==> config.mk <==
export PLATFORM = asap7
export DESIGN_NAME = multcyc_ctrl_fsm
export DESIGN_NICKNAME = d
export VERILOG_FILES = /design/src/rtl/mips_pkg.sv /design/src/rtl/multcyc_ctrl_fsm.sv
export SDC_FILE = /design/constraint.sdc
export NUM_CORES = 1
export LEC_CHECK = 0
export ABC_CLOCK_PERIOD_IN_PS = 248
export BUFFER_PORTS_ARGS = -buffer_cell BUFx2_ASAP7_75t_R
export CORE_MARGIN = 1.5
export CORE_UTILIZATION = 42
export CORNER = BC
export DETAILED_ROUTE_END_ITERATION = 8
export PLACE_DENSITY = 0.63
export SYNTH_ARGS = -nofsm -noshare
export SYNTH_HDL_FRONTEND = slang
export SYNTH_SLANG_ARGS = --single-unit
==> constraint.sdc <==
# times in ps, capacitances in fF
create_clock -name clk -period 248 [get_ports clk]
set_clock_uncertainty 10 [all_clocks]
set_input_delay 0 -clock clk [delete_from_list [all_inputs] [get_ports clk]]
set_output_delay 0 -clock clk [all_outputs]
set_load 5 [all_outputs]
==> src/rtl/mips_pkg.sv <==
// Shared definitions for the multicycle MIPS control path: opcodes, ALU-op
// encodings, FSM states and datapath mux-select encodings.
package mips_pkg;

    localparam logic [5:0] OP_RR    = 6'b000000;
    localparam logic [5:0] OP_J     = 6'b000010;
    localparam logic [5:0] OP_BEQ   = 6'b000100;
    localparam logic [5:0] OP_ADDI  = 6'b001000;
    localparam logic [5:0] OP_ADDIU = 6'b001001;
    localparam logic [5:0] OP_LW    = 6'b100011;
    localparam logic [5:0] OP_SW    = 6'b101011;

    localparam logic [1:0] ALUctrl_ADD  = 2'b00;
    localparam logic [1:0] ALUctrl_SUB  = 2'b01;
    localparam logic [1:0] ALUctrl_ADDU = 2'b10;
    localparam logic [1:0] ALUctrl_RR   = 2'b11;

    typedef enum logic [3:0] {
        S_FETCH,
        S_DECODE,
        S_MEMADR,
        S_MEMRD,
        S_MEMWB,
        S_MEMWR,
        S_EXEC,
        S_ALUWB,
        S_BRANCH,
        S_IMMEXEC,
        S_IMMWB,
        S_JUMP
    } state_t;

    typedef enum logic [1:0] {
        SRCB_REGB  = 2'b00,
        SRCB_FOUR  = 2'b01,
        SRCB_IMM   = 2'b10,
        SRCB_IMMSH = 2'b11
    } alusrcb_t;

    typedef enum logic [1:0] {
        PCSRC_ALU    = 2'b00,
        PCSRC_ALUOUT = 2'b01,
        PCSRC_JUMP   = 2'b10
    } pcsrc_t;

    function automatic logic is_mem_state(input state_t s);
        return (s == S_FETCH) || (s == S_MEMRD) || (s == S_MEMWR);
    endfunction

endpackage

==> src/rtl/multcyc_ctrl_fsm.sv <==
// Main control FSM for the shared multicycle MIPS datapath. Sequences each
// instruction and aborts memory states that wait longer than MEM_TIMEOUT.
module multcyc_ctrl_fsm
    import mips_pkg::*;
#(
    parameter int MEM_TIMEOUT = 255
) (
    input  logic       clk,
    input  logic       reset,
    input  logic [5:0] opcode,
    input  logic       mem_ready,
    output logic       mem_req,
    output logic       iord,
    output logic       irwrite,
    output logic       pcwrite,
    output logic       branch,
    output logic       alusrca,
    output logic [1:0] alusrcb,
    output logic [1:0] pcsrc,
    output logic [1:0] aluop,
    output logic       mem_wr,
    output logic       reg_we,
    output logic       wreg_dst_sel,
    output logic       wrbck_sel,
    output logic       illegal_op,
    output logic       bus_err
);

    localparam int CW = $clog2(MEM_TIMEOUT + 1);

    state_t        state;
    state_t        state_nx;
    logic [CW-1:0] tmo_cnt;
    logic [5:0]    op_q;
    logic          mem_st;
    logic          timeout;
    logic          op_legal;
    alusrcb_t      srcb;
    pcsrc_t        pcs;

    assign mem_st   = is_mem_state(state);
    // mem_ready wins over an expiring counter in the same cycle.
    assign timeout  = mem_st && !mem_ready && (tmo_cnt == CW'(MEM_TIMEOUT - 1));
    assign op_legal = opcode inside {OP_RR, OP_J, OP_BEQ, OP_ADDI, OP_ADDIU, OP_LW, OP_SW};

    // NOTE: sequential state uses non-blocking assignments so every register
    // samples the pre-edge values; blocking here would create ordering races.
    always_ff @(posedge clk) begin
        if (reset) begin
            state   <= S_FETCH;
            tmo_cnt <= '0;
            // NOTE: op_q is reset only to keep the IMMEXEC aluop defined after
            // reset; it is reloaded in every DECODE before any use.
            op_q    <= '0;
        end else begin
            state <= state_nx;
            // A timeout in FETCH loops back to FETCH, so it must clear explicitly.
            if (state_nx != state || mem_ready || timeout) begin
                tmo_cnt <= '0;
            end else if (mem_st) begin
                tmo_cnt <= tmo_cnt + CW'(1);
            end
            if (state == S_DECODE) begin
                op_q <= opcode;
            end
        end
    end

    always_comb begin
        // NOTE: default first so every path assigns state_nx; no latch inferred.
        state_nx = state;
        unique case (state)
            S_FETCH:   if (mem_ready) state_nx = S_DECODE;
                       else if (timeout) state_nx = S_FETCH;
            S_DECODE: begin
                if (opcode == OP_LW || opcode == OP_SW) state_nx = S_MEMADR;
                else if (opcode == OP_RR)               state_nx = S_EXEC;
                else if (opcode == OP_BEQ)              state_nx = S_BRANCH;
                else if (opcode == OP_ADDI || opcode == OP_ADDIU) state_nx = S_IMMEXEC;
                else if (opcode == OP_J)                state_nx = S_JUMP;
                else                                    state_nx = S_FETCH;
            end
            S_MEMADR:  state_nx = (op_q == OP_SW) ? S_MEMWR : S_MEMRD;
            S_MEMRD:   if (mem_ready) state_nx = S_MEMWB;
                       else if (timeout) state_nx = S_FETCH;
            S_MEMWR:   if (mem_ready || timeout) state_nx = S_FETCH;
            S_EXEC:    state_nx = S_ALUWB;
            S_IMMEXEC: state_nx = S_IMMWB;
            S_MEMWB, S_ALUWB, S_IMMWB, S_BRANCH, S_JUMP: state_nx = S_FETCH;
            default:   state_nx = S_FETCH;
        endcase
    end

    always_comb begin
        mem_req      = 1'b0;
        iord         = 1'b0;
        irwrite      = 1'b0;
        pcwrite      = 1'b0;
        branch       = 1'b0;
        alusrca      = 1'b0;
        srcb         = SRCB_REGB;
        pcs          = PCSRC_ALU;
        aluop        = ALUctrl_ADD;
        mem_wr       = 1'b0;
        reg_we       = 1'b0;
        wreg_dst_sel = 1'b0;
        wrbck_sel    = 1'b0;
        illegal_op   = 1'b0;
        bus_err      = timeout;
        unique case (state)
            S_FETCH: begin
                mem_req = 1'b1;
                srcb    = SRCB_FOUR;
                irwrite = mem_ready;
                pcwrite = mem_ready;
            end
            S_DECODE: begin
                srcb       = SRCB_IMMSH;
                illegal_op = !op_legal;
            end
            S_MEMADR: begin
                alusrca = 1'b1;
                srcb    = SRCB_IMM;
            end
            S_MEMRD: begin
                mem_req = 1'b1;
                iord    = 1'b1;
            end
            S_MEMWB: begin
                reg_we    = 1'b1;
                wrbck_sel = 1'b1;
            end
            S_MEMWR: begin
                mem_req = 1'b1;
                mem_wr  = 1'b1;
                iord    = 1'b1;
            end
            S_EXEC: begin
                alusrca = 1'b1;
                aluop   = ALUctrl_RR;
            end
            S_ALUWB: begin
                reg_we       = 1'b1;
                wreg_dst_sel = 1'b1;
            end
            S_BRANCH: begin
                alusrca = 1'b1;
                aluop   = ALUctrl_SUB;
                pcs     = PCSRC_ALUOUT;
                branch  = 1'b1;
            end
            S_IMMEXEC: begin
                alusrca = 1'b1;
                srcb    = SRCB_IMM;
                aluop   = (op_q == OP_ADDIU) ? ALUctrl_ADDU : ALUctrl_ADD;
            end
            S_IMMWB:   reg_we = 1'b1;
            S_JUMP: begin
                pcs     = PCSRC_JUMP;
                pcwrite = 1'b1;
            end
            default: ;
        endcase
        alusrcb = srcb;
        pcsrc   = pcs;
    end

endmodule

Word level (Yosys, flattened, before mapping):

Index checks and enable logic that the tools add are counted.

* $add $sub $neg: 1
* equal/unequal tests: 21
* mux-type cells: 26
* reductions and logical operators: 20

Operators by type and width (number)
* 4-bit 2-to-1 mux: 9
* 4-bit case mux with 7 select lines: 1
* 6-bit by 4-bit equality test with 1-bit output (second input constant): 3
* 6-bit equality test (second input constant): 3
* 4-bit by 3-bit equality test with 1-bit output (second input constant): 4
* 4-bit equality test (second input constant): 4
* 2-bit case mux with 3 select lines: 2
* 1-bit 2-to-1 mux: 10
* 8-bit by 1-bit adder with 8-bit output (second input constant): 1
* 4-bit by 2-bit equality test with 1-bit output (second input constant): 2
* 8-bit equality test (second input constant): 1
* 1-bit logical OR: 7
* 7-bit nonzero test: 1
* 6-bit by 2-bit equality test with 1-bit output (second input constant): 1
* 6-bit by 3-bit equality test with 1-bit output (second input constant): 1
* 6-bit zero test: 1
* 2-bit OR reduction: 3
* 3-bit OR reduction: 2
* 4-bit by 1-bit equality test with 1-bit output (second input constant): 1
* 4-bit zero test: 1
* 4-bit != test: 1
* 2-bit case mux with 2 select lines: 1
* 4-bit OR reduction: 1
* 3-bit 2-to-1 mux: 1
* 4 further kinds: 6

* flip-flop bits (word level): 18
* input bits: 9
* output and inout port bits: 18
* logic and storage cells: 71

Logic depth before layout (Yosys ltp):

Gate-level depths: netlist (run 1).

* word-level depth: 12
* gate-level depth with buffers: 8

Worst setup path before layout (run 1):

No wires, ideal clock.

* kind: reg-to-reg
* start: register state[3]
* end: register tmo_cnt[1]
* setup time: 14.8 ps
* arrival time: 206.0 ps
* required time: 223.2 ps
* setup slack: 17.2 ps
* cell stages (with the launch flop): 7
* clock period less this slack: 230.8 ps
* path through: DFFHQNx1 > BUFx2 > AND2x2 > AND3x1 > AOI221x1 > XNOR2x1 > AND5x1

* cells in the longest elaborated chain, start to end: 12

Ends and longest elaborated chain
* start, declared: line multcyc_ctrl_fsm.sv:31 `state_t state;`
* start signal, assigned: line multcyc_ctrl_fsm.sv:56 `state <= state_nx;`
* 4-bit by 2-bit equality test with 1-bit output or 4-bit zero test (tied branches): line mips_pkg.sv:47, multcyc_ctrl_fsm.sv:72
* 1-bit logical OR (2 in a row): line mips_pkg.sv:47 `return (s == S_FETCH) || (s == S_MEMRD) || (s == S_MEMWR);`
* 1-bit logical AND (2 in a row): line multcyc_ctrl_fsm.sv:43 `assign timeout = mem_st && !mem_ready && (tmo_cnt == CW'(MEM_TIMEOUT - 1));`
* 4-bit 2-to-1 mux or 1-bit logical OR (tied branches): line multcyc_ctrl_fsm.sv:74, multcyc_ctrl_fsm.sv:85, multcyc_ctrl_fsm.sv:86
* 4-bit 2-to-1 mux (on tied branches): line multcyc_ctrl_fsm.sv:84, multcyc_ctrl_fsm.sv:73, multcyc_ctrl_fsm.sv:86
* 4-bit case mux with 7 select lines: line multcyc_ctrl_fsm.sv:72 `unique case (state)`
* 4-bit != test: line multcyc_ctrl_fsm.sv:58 `if (state_nx != state || mem_ready || timeout) begin`
* 1-bit logical OR (2 in a row): line multcyc_ctrl_fsm.sv:58
* 2-bit OR reduction (no source line)
* end signal, assigned: line multcyc_ctrl_fsm.sv:61 `tmo_cnt <= tmo_cnt + CW'(1);`
* end, declared: line multcyc_ctrl_fsm.sv:33 `logic [CW-1:0] tmo_cnt;`

Parallel ways exist; a longest one is shown, timed or not.
A chain may end at the register's enable or synchronous reset.

Worst setup path in the final report (run 1):

* start: register state[2]
* end: register tmo_cnt[3]

Same word-level chain as after synthesis.

==> summary.md, run 1 <==
| Metric | Value |
|---|---|
| Internal power | `0.0001709 W` |
| Reg clk slew, reported paths | `25 ps` |
| Post-synthesis xor/xnor area fraction | `0.06707` |
| Run status | `completed` |
| Most common cell after layout, fill and taps aside | `BUFx2` |
| Fraction of registers with async set/reset | `0` |
| Switching Share | `0.3043` |
| Simple-gate share of the synthesized area | `0.4062` |
| Warnings, synthesis | `1` |
| Drt drc | `0` |
| Vias in the first global route | `1551` |
| Reg power frac | `0.482` |
| First-pass GRT wire length | `727 um` |
| Most frequent cells in the layout | `47 x BUFx2, 17 x DFFHQNx1, 15 x AND3x1, 15 x NAND2x1, 13 x AND2x2` |
| CP max FO | `10` |
| Fin. Hold Viols | `0` |
| Largest family of logic cells by synthesized area | `simple AND/OR/NAND/NOR gates` |
| Sequential area share after synthesis | `0.2713` |
| Starting Density | `0.4423` |
| Area grow syn2layout | `24.79%` |
| Nature of the critical path startpoint | `register` |
| Final min period | `238.3 ps` |
| Post-Syn Area | `19.35 um^2` |
| Routed M2 length | `177 um` |
| GR Util All Layers | `0.05644` |
| Root Driver | `BUFx2` |
| Clk Latency, worst-skew pair | `34 ps` |
| Critical Path Source | `state[2]$_SDFF_PP0_` |
| DR WL M4 | `26 um` |
| Clk buf depth | `2` |
| GR Overflow Total | `0` |
| Peak VDD IR | `2417 uV` |
| Post-synth top area share | `0.2713` |
| First-pass DRT Iterations | `3` |
| Syn_nets | `171` |
| Gate power share | `0.259` |
| Net switching power | `0.00007477 W` |
| Final period utilization | `0.9610` |
| Top_reg_cell synth | `DFFHQNx1` |
| DRT antenna net count | `0` |
| Area contributors post-synth | `DFFHQNx1 27%, AND3x1 6.8%, NAND2x1 6.8%, AND2x2 5.9%, AND4x1 4.2%` |
| FF-to-FF Start | `state[2]$_SDFF_PP0_` |
| Critical Path RT | `264 ps` |
| Gpl congestion | `0.5180` |
| Routed WL | `435 um` |
| Vias per cell | `6.357` |
| Vias | `1621` |
| Slew Viols, Final | `0` |
| FP Rows | `24` |
| Worst Setup End Kind | `register` |
| Die ar. | `95.79 um^2` |
| Post-CTS Setup Bufs | `0` |
| Endpoints failing setup | `0` |
| Chip Height | `9.787 um` |
| Slew margin rel. | `0.8345` |
| Hold Startpoint | `opcode[0]` |
| Total power | `0.0002457 W` |
| Final Util | `0.5520` |
| Unrepaired setup endpoints after global routing | `false` |
| NumNets Final | `217` |
| Power share of the clock group | `0.259` |
| Largest net degree at the start of global routing | `14` |
| Die Span X | `9.787 um` |
| H-tree levels | `1` |
| Routed wl M3 | `220 um` |
| Port-buffer cells | `26` |
| Fill cells | `262` |
| Compound-Gate Fraction of Synth Area | `0.1801` |
| Worst EP arrival | `254 ps` |
| Number of synthesized register bits | `18` |
| Max Clock Freq | `4196 MHz` |
| DR iter-0 viols | `30` |
| Detail Placement HPWL | `321.8 um` |
| Sink Count | `18` |
| Unique masters post-synth | `30` |
| Leak Pwr | `15.57 nW` |
| P per Cell Area | `10180 mW/mm^2` |
| Critical path class | `register to register` |
| WL per Instance | `1.706 um` |
| Worst hold path class | `primary input to register` |
| Antenna diodes | `0` |
| Final setup TNS | `0 ps` |
| CTS tree | `built` |
| IO Pins | `27` |
| Max-cap viol count | `0` |
| Syn Inst Count | `162` |
| Adder-cell share of the synthesized area | `0` |
| Syn Area/Cell | `0.1194 um^2` |
| Synth area leader | `DFFHQNx1` |
| TritonCTS buffer count | `3` |
| Placeable Area | `43.74 um^2` |
| Worst-Margin Slew | `52.96 ps` |
| Share of cells above drive strength 1 | `0.4541` |
-- repair_timing --
item	in CTS	in global routing
setup endpoints to repair	0	2
hold endpoints to repair	10	0
gates resized for setup	0	1
hold buffers	18	0
-- state kept, by name (all words and copies together) (netlist names) --
name,count
op_q,6
state,4
tmo_cnt,8
-- worst max-delay path, cell delays in order, from the launching register on --
cell	delay [ps]
DFFHQNx2	53
BUFx3	23
INVx1	18
AND2x2	19
AO221x1	22
AOI221x1	19
XNOR2x1	27
AND5x1	34
-- layer usage --
metal | part of all wire | global-route usage
M2 | 0.41 | 0.1277
M3 | 0.51 | 0.1135
M4 | 0.060 | 0.01540
M5 | 0.023 | 0.01551
M6 | 0 | 0
M7 | 0 | 0
-- worst paths after layout --
| check | cells after the start | to | slack (ps) |
|---|---|---|---|
| worst min-delay path | 4 | op_q[0]$_SDFFE_PP0P_ | 4 |
| worst max register to register | 7 | tmo_cnt[3]$_SDFFE_PP0P_ | 10 |
| worst min register to register | 2 | tmo_cnt[5]$_SDFFE_PP0P_ | 44 |
| worst max-delay path | 7 | tmo_cnt[3]$_SDFFE_PP0P_ | 10 |
-- kinds of logic after synthesis --
group / after synthesis
AO/OA/AOI/OAI: 27
XOR/XNOR: 8
buffers and inverters: 24
flip-flops: 18
AND/OR/NAND/NOR: 85
-- cell usage after synthesis (2+ instances only) --
library cell	count
DFFHQNx1	18
AND3x1	15
NAND2x1	15
AND2x2	13
INVx1	12
AND4x1	8
NOR2x1	8
OR3x1	8
BUFx2	7
AO21x1	6
OA211x2	6
AND5x1	5
OR2x2	5
OR4x1	5
XOR2x2	5
BUFx3	4
AO32x1	3
OR5x1	3
AOI21x1	2
OA21x2	2
OA31x2	2
XNOR2x2	2
-- power by group through the flow --
| stage | clock network, W | registers, W | logic (W) |
|---|---|---|---|
| detailed placement | 0 | 0.000123 | 0.0000577 |
| CTS | 0.0000645 | 0.000118 | 0.0000635 |
| global placement | 0 | 0.000123 | 0.0000578 |
| floorplan | 0 | 0.000122 | 0.0000447 |
| global route | 0.0000671 | 0.000119 | 0.0000663 |
| finish | 0.0000636 | 0.000118 | 0.0000636 |
-- layout make-up --
| class | instances | area [um^2] | share of cell area |
|---|---|---|---|
| flip-flops and latches | 18 | 5.263 | 0.2180 |
| repair buffers | 52 | 3.907 | 0.1618 |
| inverters | 13 | 0.5978 | 0.02476 |
| multi-input cells | 120 | 12.64 | 0.5236 |
| well taps | 48 | 1.400 | 0.05797 |
| clock buffers | 4 | 0.3353 | 0.01389 |
-- stage by stage --
step | setup slack, ps | cells | instance area, um^2 | hold WS [ps]
3_5_place_dp | 10.96 | 233 | 22.48 | 1.564
6_report | 9.675 | 255 | 24.14 | 3.759
5_1_grt | 3.509 | 255 | 24.14 | 3.474
2_1_floorplan | 17.22 | 162 | 19.35 | -15.27
4_1_cts | 9.644 | 255 | 24.13 | 2.983
3_3_place_gp | 13.43 | 233 | 22.48 | 1.211
Power figures use the tool's default switching activity.
==> run 2, diff against run 1 <==
--- a/config.mk
+++ b/config.mk
@@ -5,7 +5,7 @@
 export SDC_FILE = /design/constraint.sdc
 export NUM_CORES = 1
 export LEC_CHECK = 0
-export ABC_CLOCK_PERIOD_IN_PS = 248
+export ABC_CLOCK_PERIOD_IN_PS = 260
 export BUFFER_PORTS_ARGS = -buffer_cell BUFx2_ASAP7_75t_R
 export CORE_MARGIN = 1.5
 export CORE_UTILIZATION = 42
==> constraint.sdc (replaced) <==
# times in ps, capacitances in fF
create_clock -name clk -period 260 [get_ports clk]
set_clock_uncertainty 10 [all_clocks]
set_input_delay 0 -clock clk [delete_from_list [all_inputs] [get_ports clk]]
set_output_delay 0 -clock clk [all_outputs]
set_load 5 [all_outputs]
==> summary.md, run 2 (synthesis results as in run 1) <==
| Metric | Value |
|---|---|
| CTS tree | `built` |
| Chip Height | `9.787 um` |
| Worst-Margin Slew | `66.07 ps` |
| Drt drc | `0` |
| Worst hold path class | `primary input to register` |
| Biggest regs | `tmo_cnt (8), op_q (6), state (4)` |
| DR iter-0 viols | `26` |
| Max-cap viol count | `0` |
| Run status | `completed` |
| Die ar. | `95.79 um^2` |
| Worst Hold Slack | `4.309 ps` |
| Worst EP arrival | `241 ps` |
| Final period utilization | `0.9651` |
| Gpl congestion | `0.5123` |
| Cts hold-fix bufs | `18` |
| Peak VDD IR | `2322 uV` |
| Worst Setup End Kind | `output pin` |
| Post-CTS Setup Bufs | `0` |
| Critical path class | `register to output pin` |
| Leak Pwr | `15.27 nW` |
| CP max stage cell | `DFFHQNx1` |
| Critical Path, Cell by Cell | `BUFx3, INVx1, OR3x1, BUFx3, NOR2x1, AND3x1, BUFx2` |
| Reg clk slew, reported paths | `25 ps` |
| DRT antenna net count | `0` |
| Max Clock Freq | `3985 MHz` |
| Buf+Inv Stages, Crit Path | `4` |
| Unrepaired setup endpoints after global routing | `false` |
| Slew margin rel. | `0.7935` |
| Share of cells above drive strength 1 | `0.4439` |
| WL per Instance | `1.711 um` |
| Fin. Hold Viols | `0` |
| Clk Latency, worst-skew pair | `34 ps` |
| H-tree levels | `1` |
| Most used cell, CP | `BUFx3` |
| First-pass GRT wire length | `710 um` |
| Slew Viols, Final | `0` |
| NumNets Final | `215` |
| Final Non-Filler Cells | `253` |
| Critical Path RT | `250 ps` |
| Endpoints failing setup | `0` |
| Most common cell after layout, fill and taps aside | `BUFx2` |
| Final min period | `250.9 ps` |
| Port-buffer cells | `26` |
| Placeable Area | `43.74 um^2` |
| Routed wl M3 | `209 um` |
| Starting Density | `0.4423` |
| Fill cells | `226` |
| Sink Count | `18` |
| Routed WL | `433 um` |
| Routed M2 length | `178 um` |
| DR WL M4 | `35 um` |
| Max Used Layer | `M5` |
| Final setup TNS | `0 ps` |
| Area grow syn2layout | `23.81%` |
| Largest register FFs | `8` |
| Vias per cell | `6.549` |
| IO Pins | `27` |
| FP Rows | `24` |
| TritonCTS buffer count | `3` |
| CP max stage delay | `66 ps` |
| CP max FO | `13` |
| Most flop-heavy register | `tmo_cnt` |
| Die Span X | `9.787 um` |
| Vias in the first global route | `1560` |
| GR Util All Layers | `0.05504` |
| Detail Placement HPWL | `325.8 um` |
| Root Driver | `BUFx2` |
| Clk buf depth | `2` |
| Nature of the critical path startpoint | `register` |
| Vias | `1657` |
| GR Overflow Total | `0` |
| Placed insts | `231` |
| P per Cell Area | `9733 mW/mm^2` |
| Post_cts resized | `0` |
| Top cell family by delay on the critical path | `buffers and inverters` |
| Largest net degree at the start of global routing | `15` |
| Antenna diodes | `0` |
| First-pass DRT Iterations | `4` |
| Most frequent cells in the layout | `47 x BUFx2, 18 x DFFHQNx1, 15 x AND3x1, 15 x NAND2x1, 13 x AND2x2` |
[run 2: area by class of cell]
class	instances	area (um^2)	area share
clock buffers	4	0.3353	0.01400
inverters	13	0.5978	0.02495
well taps	48	1.400	0.05843
repair buffers	50	3.732	0.1558
multi-input cells	120	12.64	0.5277
flip-flops and latches	18	5.249	0.2191
[run 2: per-stage QoR]
| stage | utilization | power [W] | setup slack, ps | cell area [um^2] |
|---|---|---|---|---|
| CTS | 0.5477 | 0.0002342 | 9.995 | 23.95 |
| global placement | 0.5100 | 0.0001716 | 13.76 | 22.31 |
| floorplan | - | 0.0001588 | 29.22 | 19.35 |
| global route | 0.5477 | 0.0002400 | 1.678 | 23.95 |
| detailed placement | 0.5100 | 0.0001716 | 12.50 | 22.31 |
| finish | 0.5477 | 0.0002331 | 9.080 | 23.95 |
[run 2: worst register-to-register path: cells and delay by family (launching register included)]
kind	cells	stage delay (ps)
AO/OA/AOI/OAI	2	42
XOR/XNOR	1	27
buffers and inverters	2	46
flip-flops	1	63
AND/OR/NAND/NOR	2	54
[run 2: worst paths after layout]
kind / slack [ps] / start / depth (start not counted) / end
setup / recovery: 9 / state[3]$_SDFF_PP0_ / 7 / illegal_op
hold / removal: 4 / opcode[0] / 4 / op_q[0]$_SDFFE_PP0P_
setup reg to reg: 9 / state[2]$_SDFF_PP0_ / 7 / tmo_cnt[3]$_SDFFE_PP0P_
hold reg to reg: 45 / tmo_cnt[5]$_SDFFE_PP0P_ / 2 / tmo_cnt[5]$_SDFFE_PP0P_
[run 2: report_power, final]
part	leakage (nW)	switching (W)	internal (W)	total [W]
Clock	0.217	0.0000351	0.0000249	0.0000601
Sequential	2.95	0.00000418	0.000109	0.000113
Combinational	12.1	0.0000313	0.0000287	0.0000601
Total	15.3	0.0000706	0.000162	0.000233
[run 2: per-layer routing]
| layer | global-route usage | up-vias |
|---|---|---|
| M7 | 0 | - |
| M6 | 0 | 0 |
| M5 | 0.01293 | 0 |
| M4 | 0.01332 | 20 |
| M3 | 0.1071 | 114 |
| M2 | 0.1320 | 856 |
| M1 | - | 667 |
==> run 3, diff against run 2 <==
--- a/config.mk
+++ b/config.mk
@@ -7,7 +7,6 @@
 export LEC_CHECK = 0
 export ABC_CLOCK_PERIOD_IN_PS = 260
 export BUFFER_PORTS_ARGS = -buffer_cell BUFx2_ASAP7_75t_R
-export CORE_MARGIN = 1.5
 export CORE_UTILIZATION = 42
 export CORNER = BC
 export DETAILED_ROUTE_END_ITERATION = 8
==> summary.md, run 3 (synthesis results as in run 1) <==
| Metric | Value |
|---|---|
| Vias in the first global route | `1587` |
| WL per Instance | `1.638 um` |
| Final setup TNS | `0 ps` |
| Routed WL | `416 um` |
| Final period utilization | `0.9654` |
| Pre-CTS WS | `11.52 ps` |
| DR iter-0 viols | `60` |
| Clk buf depth | `2` |
| Detail Placement HPWL | `311.7 um` |
| Worst-Margin Slew | `62.04 ps` |
| Worst Slack Setup Final | `9.000 ps` |
| Drt drc | `0` |
| H-tree levels | `1` |
| Max-cap viol count | `0` |
| Largest net degree at the start of global routing | `15` |
| Root Driver | `BUFx2` |
| CTS tree | `built` |
| Clk Latency, worst-skew pair | `34 ps` |
| Most common cell after layout, fill and taps aside | `BUFx2` |
| Fin. Hold Viols | `0` |
| Placeable Area | `43.74 um^2` |
| GR Util All Layers | `0.07212` |
| IO Pins | `27` |
| Die ar. | `77.21 um^2` |
| Slew margin rel. | `0.8061` |
| Slew Viols, Final | `0` |
| Worst EP arrival | `266 ps` |
| FP Rows | `24` |
| Antenna diodes | `0` |
| Post-CTS Setup Bufs | `0` |
| Worst Setup End Kind | `register` |
| Biggest regs | `tmo_cnt (8), op_q (6), state (4)` |
| Chip Height | `8.787 um` |
| Port-buffer cells | `26` |
| Share of cells above drive strength 1 | `0.4466` |
| GR Overflow Total | `0` |
| Gpl congestion | `0.5179` |
| Starting Density | `0.4423` |
| Largest register FFs | `8` |
| Area grow syn2layout | `24.26%` |
| CP max FO | `9` |
| Endpoints failing setup | `0` |
| Critical Path RT | `275 ps` |
| Nature of the critical path startpoint | `register` |
| Reg clk slew, reported paths | `25 ps` |
| Placed insts | `232` |
| Fill cells | `238` |
| Vias per cell | `6.650` |
| Run status | `completed` |
| First-pass DRT Iterations | `2` |
| P per Cell Area | `9702 mW/mm^2` |
| Final min period | `251.0 ps` |
| Most flop-heavy register | `tmo_cnt` |
| Sink Count | `18` |
| DRT antenna net count | `0` |
| Vias | `1689` |
| Unrepaired setup endpoints after global routing | `false` |
| Max Clock Freq | `3984 MHz` |
| Leak Pwr | `15.42 nW` |
| Peak VDD IR | `2218 uV` |
| NumNets Final | `216` |
| Final Non-Filler Cells | `254` |
| Critical path class | `register to register` |
| Most frequent cells in the layout | `47 x BUFx2, 18 x DFFHQNx1, 15 x AND3x1, 15 x NAND2x1, 13 x AND2x2` |
| Die Span X | `8.787 um` |
| First-pass GRT wire length | `722 um` |
| TritonCTS buffer count | `3` |
| Worst hold path class | `primary input to register` |
==> run 3: cell count changes in the layout (fill, tap and decap cells not counted) <==
cell and change:
BUFx3 +1
==> run 3: what timing repair did <==
| action | CTS | global route |
|---|---|---|
| hold endpoints to repair | 10 | 0 |
| gates resized for setup | 0 | 0 |
| hold buffers | 18 | 0 |
==> run 3: worst max-delay path, stage by stage, from the launching register on <==
cell and delay, ps:
DFFHQNx1 64, XOR2x2 30, AOI21x1 17, OA31x2 33
AOI221x1 25, XNOR2x1 29, AND5x1 34
==> run 3: where the power goes <==
group / internal [W] / switching (W) / total (W) / leakage, nW
registers: 0.000109 / 0.00000425 / 0.000113 / 2.95
clock network: 0.0000249 / 0.0000352 / 0.0000602 / 0.217
logic: 0.0000288 / 0.0000312 / 0.0000600 / 12.3
total: 0.000163 / 0.0000707 / 0.000233 / 15.4
==> run 3: area by class of cell <==
| class | count | area, um^2 | area share |
|---|---|---|---|
| multi-input cells | 120 | 12.64 | 0.5258 |
| flip-flops and latches | 18 | 5.249 | 0.2183 |
| well taps | 48 | 1.400 | 0.05822 |
| inverters | 13 | 0.5978 | 0.02486 |
| clock buffers | 4 | 0.3353 | 0.01395 |
| repair buffers | 51 | 3.820 | 0.1589 |
==> run 3: final timing paths <==
check / startpoint / end / slack, ps / depth (start not counted)
hold reg to reg: tmo_cnt[5]$_SDFFE_PP0P_ / tmo_cnt[5]$_SDFFE_PP0P_ / 44 / 2
setup reg to reg: state[2]$_SDFF_PP0_ / tmo_cnt[3]$_SDFFE_PP0P_ / 9 / 6
setup / recovery: state[2]$_SDFF_PP0_ / tmo_cnt[3]$_SDFFE_PP0P_ / 9 / 6
hold / removal: opcode[0] / op_q[0]$_SDFFE_PP0P_ / 3 / 4
==> run 3: per-stage QoR <==
stage	area, um^2	hold slack [ps]	power (W)	util
after floorplan	19.35	-15.27	0.0001588	-
after global placement	22.39	1.720	0.0001716	0.5120
after detailed placement	22.39	1.818	0.0001717	0.5120
after CTS	24.04	2.280	0.0002341	0.5497
after global routing	24.04	1.517	0.0002399	0.5497
final	24.04	2.747	0.0002333	0.5497
==> run 3: routing by layer <==
metal | part of all wire | global-route usage | wire length (um) | up-vias
M7 | 0 | 0 | 0 | -
M6 | 0 | 0 | 0 | 0
M5 | 0.029 | 0.01964 | 12 | 0
M4 | 0.094 | 0.02359 | 39 | 16
M3 | 0.50 | 0.1459 | 206 | 116
M2 | 0.38 | 0.1595 | 157 | 888
M1 | - | - | - | 669
